**src/rtl/regfile_pkg.sv**
```systemverilog
// Shared types and sizes for the register-file boot loader.
package regfile_pkg;

  localparam int XLEN       = 32;
  localparam int REG_ADDR_W = 5;
  localparam int NUM_REGS   = 32;

  typedef enum logic [1:0] {
    IDLE = 2'd0,
    LOAD = 2'd1,
    DONE = 2'd2
  } ldr_state_t;

endpackage

```
**src/rtl/regfile_loader.sv**
```systemverilog
// Register-file boot loader: after a start request, writes registers
// FIRST_REG..LAST_REG in ascending order from a valid/ready word stream,
// driving the RF write port with an active-low write strobe. The core is
// held off through busy until the last register has been written.
// Optional feature macro: REGFILE_LOADER_VERIFY_EN adds a readback compare
// of every write with a sticky error flag.
module regfile_loader
  import regfile_pkg::*;
#(
  parameter int XLEN      = regfile_pkg::XLEN,
  parameter int FIRST_REG = 1,
  parameter int LAST_REG  = 31
) (
  input  logic                  clk,
  input  logic                  reset,
  input  logic                  start,
  input  logic                  in_valid,
  output logic                  in_ready,
  input  logic [XLEN-1:0]       in_data,
  output logic                  rf_write_enable,
  output logic [REG_ADDR_W-1:0] rf_writeAddr,
  output logic [XLEN-1:0]       rf_writeData,
  output logic [REG_ADDR_W-1:0] rf_readAddr,
  input  logic [XLEN-1:0]       rf_readData,
  output logic                  busy,
  output logic                  done,
  output logic                  error
);

  // x0 is hard-wired in the RF, so the first loaded register is at least x1,
  // and the last one is kept inside [first, NUM_REGS-1].
  localparam int FIRST_EFF = (FIRST_REG < 1) ? 1 :
                             (FIRST_REG > NUM_REGS - 1) ? NUM_REGS - 1 : FIRST_REG;
  localparam int LAST_EFF  = (LAST_REG < FIRST_EFF) ? FIRST_EFF :
                             (LAST_REG > NUM_REGS - 1) ? NUM_REGS - 1 : LAST_REG;

  localparam logic [REG_ADDR_W-1:0] FIRST_ADDR = REG_ADDR_W'(FIRST_EFF);
  localparam logic [REG_ADDR_W-1:0] LAST_ADDR  = REG_ADDR_W'(LAST_EFF);

  ldr_state_t            state;
  ldr_state_t            state_next;
  logic [REG_ADDR_W-1:0] addr;
  logic                  accept;

  assign in_ready = (state == LOAD);
  assign busy     = (state == LOAD);
  assign done     = (state == DONE);
  assign accept   = in_valid && in_ready;

  // State register.
  always_ff @(posedge clk) begin
    // NOTE: sequential state uses non-blocking assignments so every register
    // samples pre-edge values regardless of process ordering.
    if (reset) begin
      state <= IDLE;
    end else begin
      state <= state_next;
    end
  end

  // Next-state decode: start only matters in IDLE, the last accept ends LOAD.
  always_comb begin
    // NOTE: default assigned first so no path leaves state_next unassigned,
    // which would otherwise infer a latch.
    state_next = state;
    case (state)
      IDLE:    if (start) state_next = LOAD;
      LOAD:    if (accept && (addr == LAST_ADDR)) state_next = DONE;
      DONE:    state_next = IDLE;
      default: state_next = IDLE;
    endcase
  end

  // Address counter and RF write-port registers: each accept launches a
  // one-cycle write whose strobe is low until the following edge.
  always_ff @(posedge clk) begin
    if (reset) begin
      addr            <= FIRST_ADDR;
      rf_write_enable <= 1'b1;
      rf_writeAddr    <= '0;
      rf_writeData    <= '0;
    end else begin
      rf_write_enable <= ~accept;
      if (accept) begin
        rf_writeAddr <= addr;
        rf_writeData <= in_data;
        // Hold at the last register rather than wrapping toward x0.
        if (addr != LAST_ADDR) begin
          addr <= addr + REG_ADDR_W'(1);
        end
      end else if (state == DONE) begin
        addr <= FIRST_ADDR;
      end
    end
  end

`ifdef REGFILE_LOADER_VERIFY_EN
  assign rf_readAddr = rf_writeAddr;

  // Readback compare at the end of each write cycle; the flag stays set
  // until reset while the load carries on.
  always_ff @(posedge clk) begin
    if (reset) begin
      error <= 1'b0;
    end else if (!rf_write_enable && (rf_readData != rf_writeData)) begin
      error <= 1'b1;
    end
  end
`else
  logic unused_read;

  assign rf_readAddr = '0;
  assign error       = 1'b0;
  assign unused_read = ^rf_readData;
`endif

endmodule

```
**config.mk**
```make
export PLATFORM = ihp-sg13g2
export DESIGN_NAME = regfile_loader
export DESIGN_NICKNAME = d
export VERILOG_FILES = /design/src/rtl/regfile_pkg.sv /design/src/rtl/regfile_loader.sv
export SDC_FILE = /design/constraint.sdc
export NUM_CORES = 1
export LEC_CHECK = 0
export BUFFER_PORTS_ARGS = -buffer_cell sg13g2_buf_2
export CORE_MARGIN = 25
export CORE_UTILIZATION = 50
export CTS_CLUSTER_SIZE = 5
export DETAILED_ROUTE_END_ITERATION = 8
export PLACE_DENSITY = 0.86
export SLEW_MARGIN = 20
export SYNTH_ARGS = -nofsm -noshare
export SYNTH_HDL_FRONTEND = slang
export SYNTH_SLANG_ARGS = --single-unit
export TNS_END_PERCENT = 30
```
**constraint.sdc**
```tcl
create_clock -name clk -period 1.4 [get_ports clk]
set_input_delay 0.07 -clock clk [delete_from_list [all_inputs] [get_ports clk]]
set_output_delay 0.07 -clock clk [all_outputs]
set_load 0.005 [all_outputs]
```
* Word level (Yosys, flattened, before mapping)
Cells that the tools add are included.
Storage, ports and cells: RAM bits 0, output and inout bits 47, bits in read-only memories 0, logic and storage cells 26, bits in latches 0, memories kept 0, input bits 68, register bits 45
Cells by class: shift-type cells 0, multiply operators 0, eq/ne operators 7, $lt $le $gt $ge 0, $add $sub $neg 1, reduce and logical (&&, ||, !) cells 6, div/mod/pow operators 0, mux-type cells 6, bitwise operators 1
Operator list (count):
- $mux 5 | 3
- $add 5x1->5 const B | 1
- $eq 5x5->1 const B | 1
- $ne 5x5->1 const B | 1
- $mux 2 | 2
- $ne 2x1->1 const B | 2
- $pmux 2 s2 | 1
- $reduce_and 2->1 | 2
- $eq 2x1->1 const B | 1
- $eq 2x2->1 const B | 1
- $logic_and 1x1->1 | 2
- $logic_not 2->1 | 1
- $ne 2x2->1 const B | 1
- $reduce_bool 2->1 | 1
- $not 1->1 | 1

* Longest topological paths before layout
Gate-level depths: netlist (run 1).
depth in word-level cells 5, mapped depth 7, depth with buffers taken out 5

* Worst setup path before layout (run 1)
Ideal clock, no wire load.
path type flip-flop to flip-flop, start point register state[0], end point register addr[4], path buffers 3, path slack 596 ps, required time 1278 ps, setup time 122 ps, arrival 682 ps, period minus slack after synthesis 804 ps, stages on the path, launching flop included 8, cells stage by stage dfrbpq_1 -> buf_8 -> nand3b_1 -> buf_2 -> buf_4 -> nor3_2 -> a21oi_1 -> nor2_1
On the way: longest elaborated chain between the ends 4, elaborated cells on any way between the ends 7, those cells by class eq/ne (3); mux (1); reduce/logical (3)
Ends and longest elaborated chain:
- start: declaration | RTL line regfile_loader.sv:40 | ldr_state_t state;
- start signal: assignment | RTL line regfile_loader.sv:57 | state <= state_next;
- $eq 2x1->1 | RTL line regfile_loader.sv:45 | assign in_ready = (state == LOAD);
- $logic_and 1x1->1 | RTL line regfile_loader.sv:48 | assign accept = in_valid && in_ready;
- $ne 2x1->1 (no line) / $reduce_bool 2->1 (equally long branches)
- $reduce_and 2->1 (no line)
- end signal: assignment | RTL line regfile_loader.sv:89 | addr <= addr + REG_ADDR_W'(1);
- end: declaration | RTL line regfile_loader.sv:42 | logic [REG_ADDR_W-1:0] addr;
Parallel ways exist; a longest one is shown, timed or not. A chain may end at the register's enable or synchronous reset.

* Worst setup path after layout (run 1)
start point register state[0], end point register rf_writeData[31]
On the way: longest elaborated chain between the ends 2
Ends and longest elaborated chain:
- $eq 2x1->1 | RTL line regfile_loader.sv:45
- $logic_and 1x1->1 | RTL line regfile_loader.sv:48
- end signal: assignment | RTL line regfile_loader.sv:86 | rf_writeData <= in_data;
- end: declaration | RTL line regfile_loader.sv:22 | output logic [XLEN-1:0] rf_writeData,
No other way between the ends.

==> results.py, run 1 <==
metrics = {
    "status": {
        "status": "finished clean",
    },
    "global_routing": {
        "grt-ovfl-total": 0,
        "antenna_found_initial": 0,
        "grt_pass1_vias": 1826,
        "grt_use_total_pct": 5.95,
        "grt_pass1_wl_microns": 11900,
        "grt_max_degree": 9,
    },
    "cts": {
        "ctsResizeCount": 0,
        "htreeDepth": 3,
        "cts.clk_slew.worst_paths_ns": 0.04,
        "cts_tree": "built",
        "cts-root-buf": "buf_4",
        "cts_buffers": 9,
        "cts_sinks": 45,
        "cts_buffer_depth": 2,
        "clkLatencyLatePin_ns": 0.23,
    },
    "routing": {
        "wirelength_microns": 8040,
        "drtIter0Drc": 70,
        "wl_per_cell_microns": 21.9,
        "drc": 0,
        "ant_nets": 0,
        "via_per_inst": 4.80,
        "vias": 1763,
        "dr.pass1.iters": 4,
    },
    "setup_path": {
        "cp_max_fo": 8,
        "crit_required_ns": 1.50,
        "worstSetupPathType": "flip-flop to flip-flop",
        "r2r-start": "state[0]",
        "crit_arrival_ns": 1.21,
        "cp-end-kind": "flip-flop",
        "critPathLaunch": "state[0]",
        "start_kind": "flip-flop",
    },
    "synthesis": {
        "synth_top_area_share_pct": 59.2,
        "postSynthAreaPerCell_sq_um": 16.7,
        "seq_area_frac_synth_pct": 59.2,
        "syn_area_sq_mm": 0.00373,
        "yosysMostFrequentCell": "nand2_1",
        "yosys_warnings": 1,
        "ys.flop_type": "dfrbpq_1",
        "synth.area.top_cells": "dfrbpq_1 (59%), nand2_1 (15%), a21oi_1 (10%)",
        "synth_commonest_cells": "nand2_1 (75), dfrbpq_1 (45), a21oi_1 (41)",
        "ys_ff_latch": 45,
        "yosys.cell_types.count": 27,
        "yosysTopAreaCell": "dfrbpq_1",
        "syn_inst": 223,
    },
    "timing": {
        "max_freq_ghz": 0.905,
        "hold_viol": 0,
        "finalSetupTns_ns": 0,
        "drv_fanout": 0,
        "period_share_pct": 78.9,
        "setup_violations": 0,
        "fin_skew_ns": 0.00304,
        "report.final.slew_viol_count": 0,
        "layout_min_cycle_time_ns": 1.11,
        "relSlewSlack_pct": 85.4,
        "tightest_slew_ns": 0.366,
        "rsz0062_at_grt": "no",
    },
    "die": {
        "die_h_microns": 136,
        "die_area_sq_mm": 0.0186,
        "pin_count": 115,
        "row_count": 22,
        "taps": 0,
        "core_sq_mm": 0.00711,
        "start_util_pct": 52.5,
        "die_w_microns": 136,
    },
    "cells_and_area": {
        "drive_above_1_share_pct": 25.6,
        "nets": 434,
        "area_growth_pct": 34.7,
        "nFillCells": 348,
        "antenna_cells": 0,
        "fin_util_pct": 70.6,
    },
    "worst_hold_path": {
        "hold_class": "input port to flip-flop",
        "min_from": "in_data[15]",
    },
    "power_and_ir_drop": {
        "powerDensity_mw_per_mm2": 499,
        "power.total_mw": 2.50,
        "leakage_nw": 157,
        "peakVddDrop_uv": 4090,
    },
    "placement": {
        "place_congestion": 0.537,
        "port_buffers": 76,
        "dp_hpwl_microns": 6640,
    },
    "run": {
        "maxCapViolations": 0,
    },
}
[area by class of cell]
type                    count  area, sq um  share of cell area [%]
repair buffers            106         1020                    20.4
clock buffers               9          131                    2.60
clock inverters             3         16.3                   0.325
inverters                   2         10.9                   0.217
multi-input cells         151         1260                    25.2
tie cells                  51          370                    7.38
flip-flops and latches     45         2200                    43.9
[path summary, 6_finish.rpt]
path	end	slack, ns	cells after the start
setup / recovery	rf_writeData[31]	0.29	5
hold / removal	rf_writeData[15]	0.01	3
setup reg to reg	rf_writeData[31]	0.29	5
hold reg to reg	rf_writeAddr[3]	0.30	2
[cells by family after synthesis]
family	count (synthesis)	share of synthesized area, %
other cells	2	0.389
flops	45	59.2
buf+inv	25	6.52
simple gates	104	22.2
compound gates	47	11.7
[metal layers]
metal / vias to the layer above / GRT usage (%) / wire length (microns)
Metal1: 993 / - / -
Metal2: 758 / 15.9 / 4680
Metal3: 12 / 8.76 / 3320
Metal4: 0 / 0 / 47
Metal5: - / 0 / 0
[registers in the layout (all words and copies together), names as in the netlist]
signal / count
addr: 5
rf_writeData: 32
rf_write_enable: 1
state: 2
rf_writeAddr: 5
[critical path: stages (launching register included)]
cell and delay [ns]:
dfrbpq_1 0.23, nand3b_1 0.34, buf_4 0.19, buf_4 0.10, nand2_1 0.04, a21oi_1 0.08
[placed cells by master, fill, tap and decap left out]
cell type      netlist  routed
buf_1               12      16
nand2_2              1       1
nor2_2               1       1
a21o_1               1       1
nor4_1               1       1
nor3_2               1       1
dfrbpq_1            45      45
nor2_1               5       5
nor2b_1              4       4
o21ai_1              4       4
tiehi                1      45
or2_1                1       1
nand2_1             75      75
buf_8                2       1
and2_1               1       1
buf_2                6      78
inv_1                2       5
nand4_1              2       2
nor3_1               3       3
nand3_1              4       4
and3_1               1       1
dlygate4sd3_1        0       8
tielo                1       6
nand2b_1             1       1
buf_4                3      12
a21oi_1             41      41
a221oi_1             1       1
nand3b_1             3       3
[report_power, final]
group / internal (mW) / switching (mW) / total, mW
Sequential: 1.78 / 0.0166 / 1.80
Clock: 0.242 / 0.269 / 0.511
Combinational: 0.0946 / 0.0968 / 0.191
Total: 2.12 / 0.382 / 2.50
[stage by stage]
step | cell area (sq um) | std cells | hold slack (ns) | setup WS, ns
after floorplan | 4080 | 272 | 0.176 | 0.596
after global placement | 4740 | 347 | 0.240 | 0.357
after detailed placement | 4740 | 347 | 0.244 | 0.298
after CTS | 4940 | 362 | 0.000116 | 0.270
after global routing | 5020 | 367 | 0.000716 | 0.196
final | 5020 | 367 | 0.0140 | 0.295
[what timing repair did]
item,CTS,global route
hold buffers,3,5
setup buffers,0,0
hold endpoints to repair,3,5
Note: power is estimated with default switching activity, not from simulation.
==> run 2: changes to the inputs <==
--- a/config.mk
+++ b/config.mk
@@ -5,12 +5,13 @@
 export SDC_FILE = /design/constraint.sdc
 export NUM_CORES = 1
 export LEC_CHECK = 0
+export ABC_AREA = 1
 export BUFFER_PORTS_ARGS = -buffer_cell sg13g2_buf_2
 export CORE_MARGIN = 25
-export CORE_UTILIZATION = 50
+export CORE_UTILIZATION = 46
 export CTS_CLUSTER_SIZE = 5
 export DETAILED_ROUTE_END_ITERATION = 8
-export PLACE_DENSITY = 0.86
+export PLACE_DENSITY = 0.81
 export SLEW_MARGIN = 20
 export SYNTH_ARGS = -nofsm -noshare
 export SYNTH_HDL_FRONTEND = slang
==> constraint.sdc (replaced) <==
create_clock -name clk -period 1.1 [get_ports clk]
set_input_delay 0.055 -clock clk [delete_from_list [all_inputs] [get_ports clk]]
set_output_delay 0.055 -clock clk [all_outputs]
set_load 0.005 [all_outputs]
==> run 2 against run 1 <==
Power is 34% higher. Critical path depth is 2 higher. Sequential power is 31% higher. Sequential cell count stayed put. Clock skew is 0.00081 ns higher. Utilization is 3.1 points higher. Clock power is 28% higher. Die area is 2.6% higher. Non-clock buffer count is 23 higher. Largest power group unchanged.
==> results.py, run 2 <==
metrics = {
    "synthesis": {
        "yosys_warnings": 1,
        "postSynthAreaPerCell_sq_um": 16.5,
        "ys_ff_latch": 45,
        "syn_area_sq_mm": 0.00357,
        "seq_area_frac_synth_pct": 61.7,
        "yosysTopAreaCell": "dfrbpq_1",
        "synth_commonest_cells": "dfrbpq_1 (45), a21oi_1 (43), inv_1 (43)",
        "synth_top_area_share_pct": 61.7,
        "yosysMostFrequentCell": "dfrbpq_1",
        "ys.flop_type": "dfrbpq_1",
        "yosys.cell_types.count": 16,
        "synth.area.top_cells": "dfrbpq_1 (62%), a21oi_1 (11%), o21ai_1 (9.6%)",
        "syn_inst": 216,
    },
    "die": {
        "die_h_microns": 138,
        "die_w_microns": 138,
        "row_count": 22,
        "taps": 0,
        "die_area_sq_mm": 0.0191,
        "start_util_pct": 49.2,
        "core_sq_mm": 0.00726,
        "pin_count": 115,
    },
    "setup_path": {
        "crit_chain": "inv_1 -> nor3_2 -> buf_8 -> buf_8 -> buf_1 -> o21ai_1 -> a21oi_1",
        "r2r_slack_ns": 0.10,
        "cp-end-kind": "flip-flop",
        "crit_arrival_ns": 1.10,
        "cp_top_family": "buffers and inverters",
        "cp_max_fo": 8,
        "start_kind": "flip-flop",
        "critPathCapture": "rf_writeData[7]",
        "cp_slowest_cell": "dfrbpq_1",
        "worstSetupPathDepth": 7,
        "r2r-start": "state[0]",
        "worstSetupPathType": "flip-flop to flip-flop",
        "critPathLaunch": "state[0]",
        "crit_top_cell": "buf_8",
        "r2r_end": "rf_writeData[7]",
        "path_buf_inv": 4,
        "rr_worst_depth": 7,
        "crit_required_ns": 1.20,
        "cpPeakStageDelay_ns": 0.19,
    },
    "cts": {
        "cts_setup_buffers": 0,
        "clkLatencyLatePin_ns": 0.22,
        "cts_buffers": 9,
        "cts_buffer_depth": 2,
        "htreeDepth": 3,
        "cts_tree": "built",
        "cts_sinks": 45,
        "cts.clk_slew.worst_paths_ns": 0.04,
        "cts-root-buf": "buf_4",
    },
    "routing": {
        "drc": 0,
        "metal2_length_microns": 4930,
        "dr.pass1.iters": 4,
        "via_per_inst": 4.67,
        "drtIter0Drc": 52,
        "wl_per_cell_microns": 21.4,
        "top_layer": "Metal4",
        "vias": 1807,
        "metal3RoutedLength_microns": 3220,
        "wirelength_microns": 8280,
        "route.metal4.wl_microns": 129,
        "ant_nets": 0,
    },
    "power_and_ir_drop": {
        "leakage_nw": 161,
        "powerDensity_mw_per_mm2": 626,
        "peakVddDrop_uv": 4490,
    },
    "global_routing": {
        "grt_pass1_wl_microns": 12500,
        "grt-ovfl-total": 0,
        "grt_max_degree": 9,
        "antenna_found_initial": 0,
        "grt_use_total_pct": 5.93,
        "grt_pass1_vias": 1843,
    },
    "cells_and_area": {
        "area_growth_pct": 49.9,
        "top_regs": "rf_writeData (32), addr (5), rf_writeAddr (5)",
        "regMostFlops": "rf_writeData",
        "nFillCells": 312,
        "fin_util_pct": 73.7,
        "layout.cells.most_common_list": "buf_2 (78), inv_1 (46), dfrbpq_1 (45), tiehi (45), a21oi_1 (43)",
        "nets": 454,
        "largest_reg_flops": 32,
        "final_common_cell": "buf_2",
        "antenna_cells": 0,
        "drive_above_1_share_pct": 24.0,
    },
    "placement": {
        "dp_hpwl_microns": 6340,
        "port_buffers": 76,
        "place_congestion": 0.517,
    },
    "timing": {
        "max_freq_ghz": 1.00,
        "hold_viol": 0,
        "fin_skew_ns": 0.00385,
        "tightest_slew_ns": 0.164,
        "relSlewSlack_pct": 93.5,
        "period_share_pct": 90.6,
        "finalSetupTns_ns": 0,
        "whs_ns": 0.00880,
        "report.final.slew_viol_count": 0,
        "drv_fanout": 0,
        "rsz0062_at_grt": "no",
        "layout_min_cycle_time_ns": 0.996,
        "setup_violations": 0,
    },
    "run": {
        "maxCapViolations": 0,
    },
    "status": {
        "status": "finished clean",
    },
    "worst_hold_path": {
        "hold_class": "input port to flip-flop",
    },
}
-- run 2: cell types whose count changed in the layout (fill, tap and decap cells not counted), moves of 2 or more --
cell,change
nor2b_1,-3
inv_1,+41
nand2_1,-65
dlygate4sd3_1,+24
nand3_1,+4
nand3b_1,-3
buf_4,-2
nor3_1,-3
o21ai_1,+34
a21oi_1,+2
buf_8,+3
nand4_1,-2
buf_1,-2
-- run 2: worst min-delay path by stage --
stage,cells after the start,end,from
2_1_floorplan,1,addr[1],reset
3_3_place_gp,3,rf_writeData[11],in_data[11]
3_5_place_dp,3,rf_writeData[23],in_data[23]
4_1_cts,3,rf_writeData[5],in_data[5]
5_1_grt,3,rf_writeData[5],in_data[5]
6_report,3,rf_writeData[5],in_data[5]
-- run 2: kinds of logic after synthesis --
| kind of cell | count (synthesis) | share of synthesized area (%) |
|---|---|---|
| compound gates | 81 | 20.6 |
| xor+xnor | 1 | 0.406 |
| buf+inv | 62 | 11.1 |
| flops | 45 | 61.7 |
| other cells | 2 | 0.406 |
| simple gates | 25 | 5.84 |
-- run 2: where the power goes --
| group | total, mW | internal (mW) | switching [mW] |
|---|---|---|---|
| logic | 0.354 | 0.195 | 0.159 |
| registers | 2.35 | 2.31 | 0.0310 |
| clock network | 0.654 | 0.309 | 0.345 |
-- run 2: routing by layer --
layer,track usage [%],up-vias
Metal4,0,0
Metal3,8.08,33
Metal5,0,-
Metal2,16.6,761
Metal1,-,1013
-- run 2: stage by stage --
step / total power, mW / worst slack, ns / instance area (sq um) / cells
5_1_grt: 3.49 / 0.0127 / 5350 / 387
2_1_floorplan: 2.50 / 0.255 / 3930 / 265
3_5_place_dp: 2.65 / 0.109 / 4680 / 343
4_1_cts: 3.37 / 0.0780 / 5330 / 386
6_report: 3.35 / 0.104 / 5350 / 387
3_3_place_gp: 2.64 / 0.140 / 4680 / 343
-- run 2: worst reg2reg max path: cells and delay by family (launching register included) --
kind            cells  stage delay [ns]
buf+inv             4             0.40
flops               1             0.19
compound gates      2             0.16
simple gates        1             0.13
-- run 2: repair_timing --
| item | in CTS | in global routing |
|---|---|---|
| setup endpoints to repair | 0 | 1 |
| hold buffers | 31 | 1 |
| endpoints found under the hold margin | 35 | 1 |
| gates resized for setup | 0 | 1 |
-- run 2: area by class of cell --
cell class                      count  area, sq um  share of cell area [%]
Sequential cell                    45         2200                    41.2
Timing Repair Buffer              129         1440                    26.9
Multi-Input combinational cell    107          958                    17.9
Tie cell                           51          370                    6.91
Inverter                           43          234                    4.37
Clock buffer                        9          131                    2.44
Clock inverter                      3         16.3                   0.305
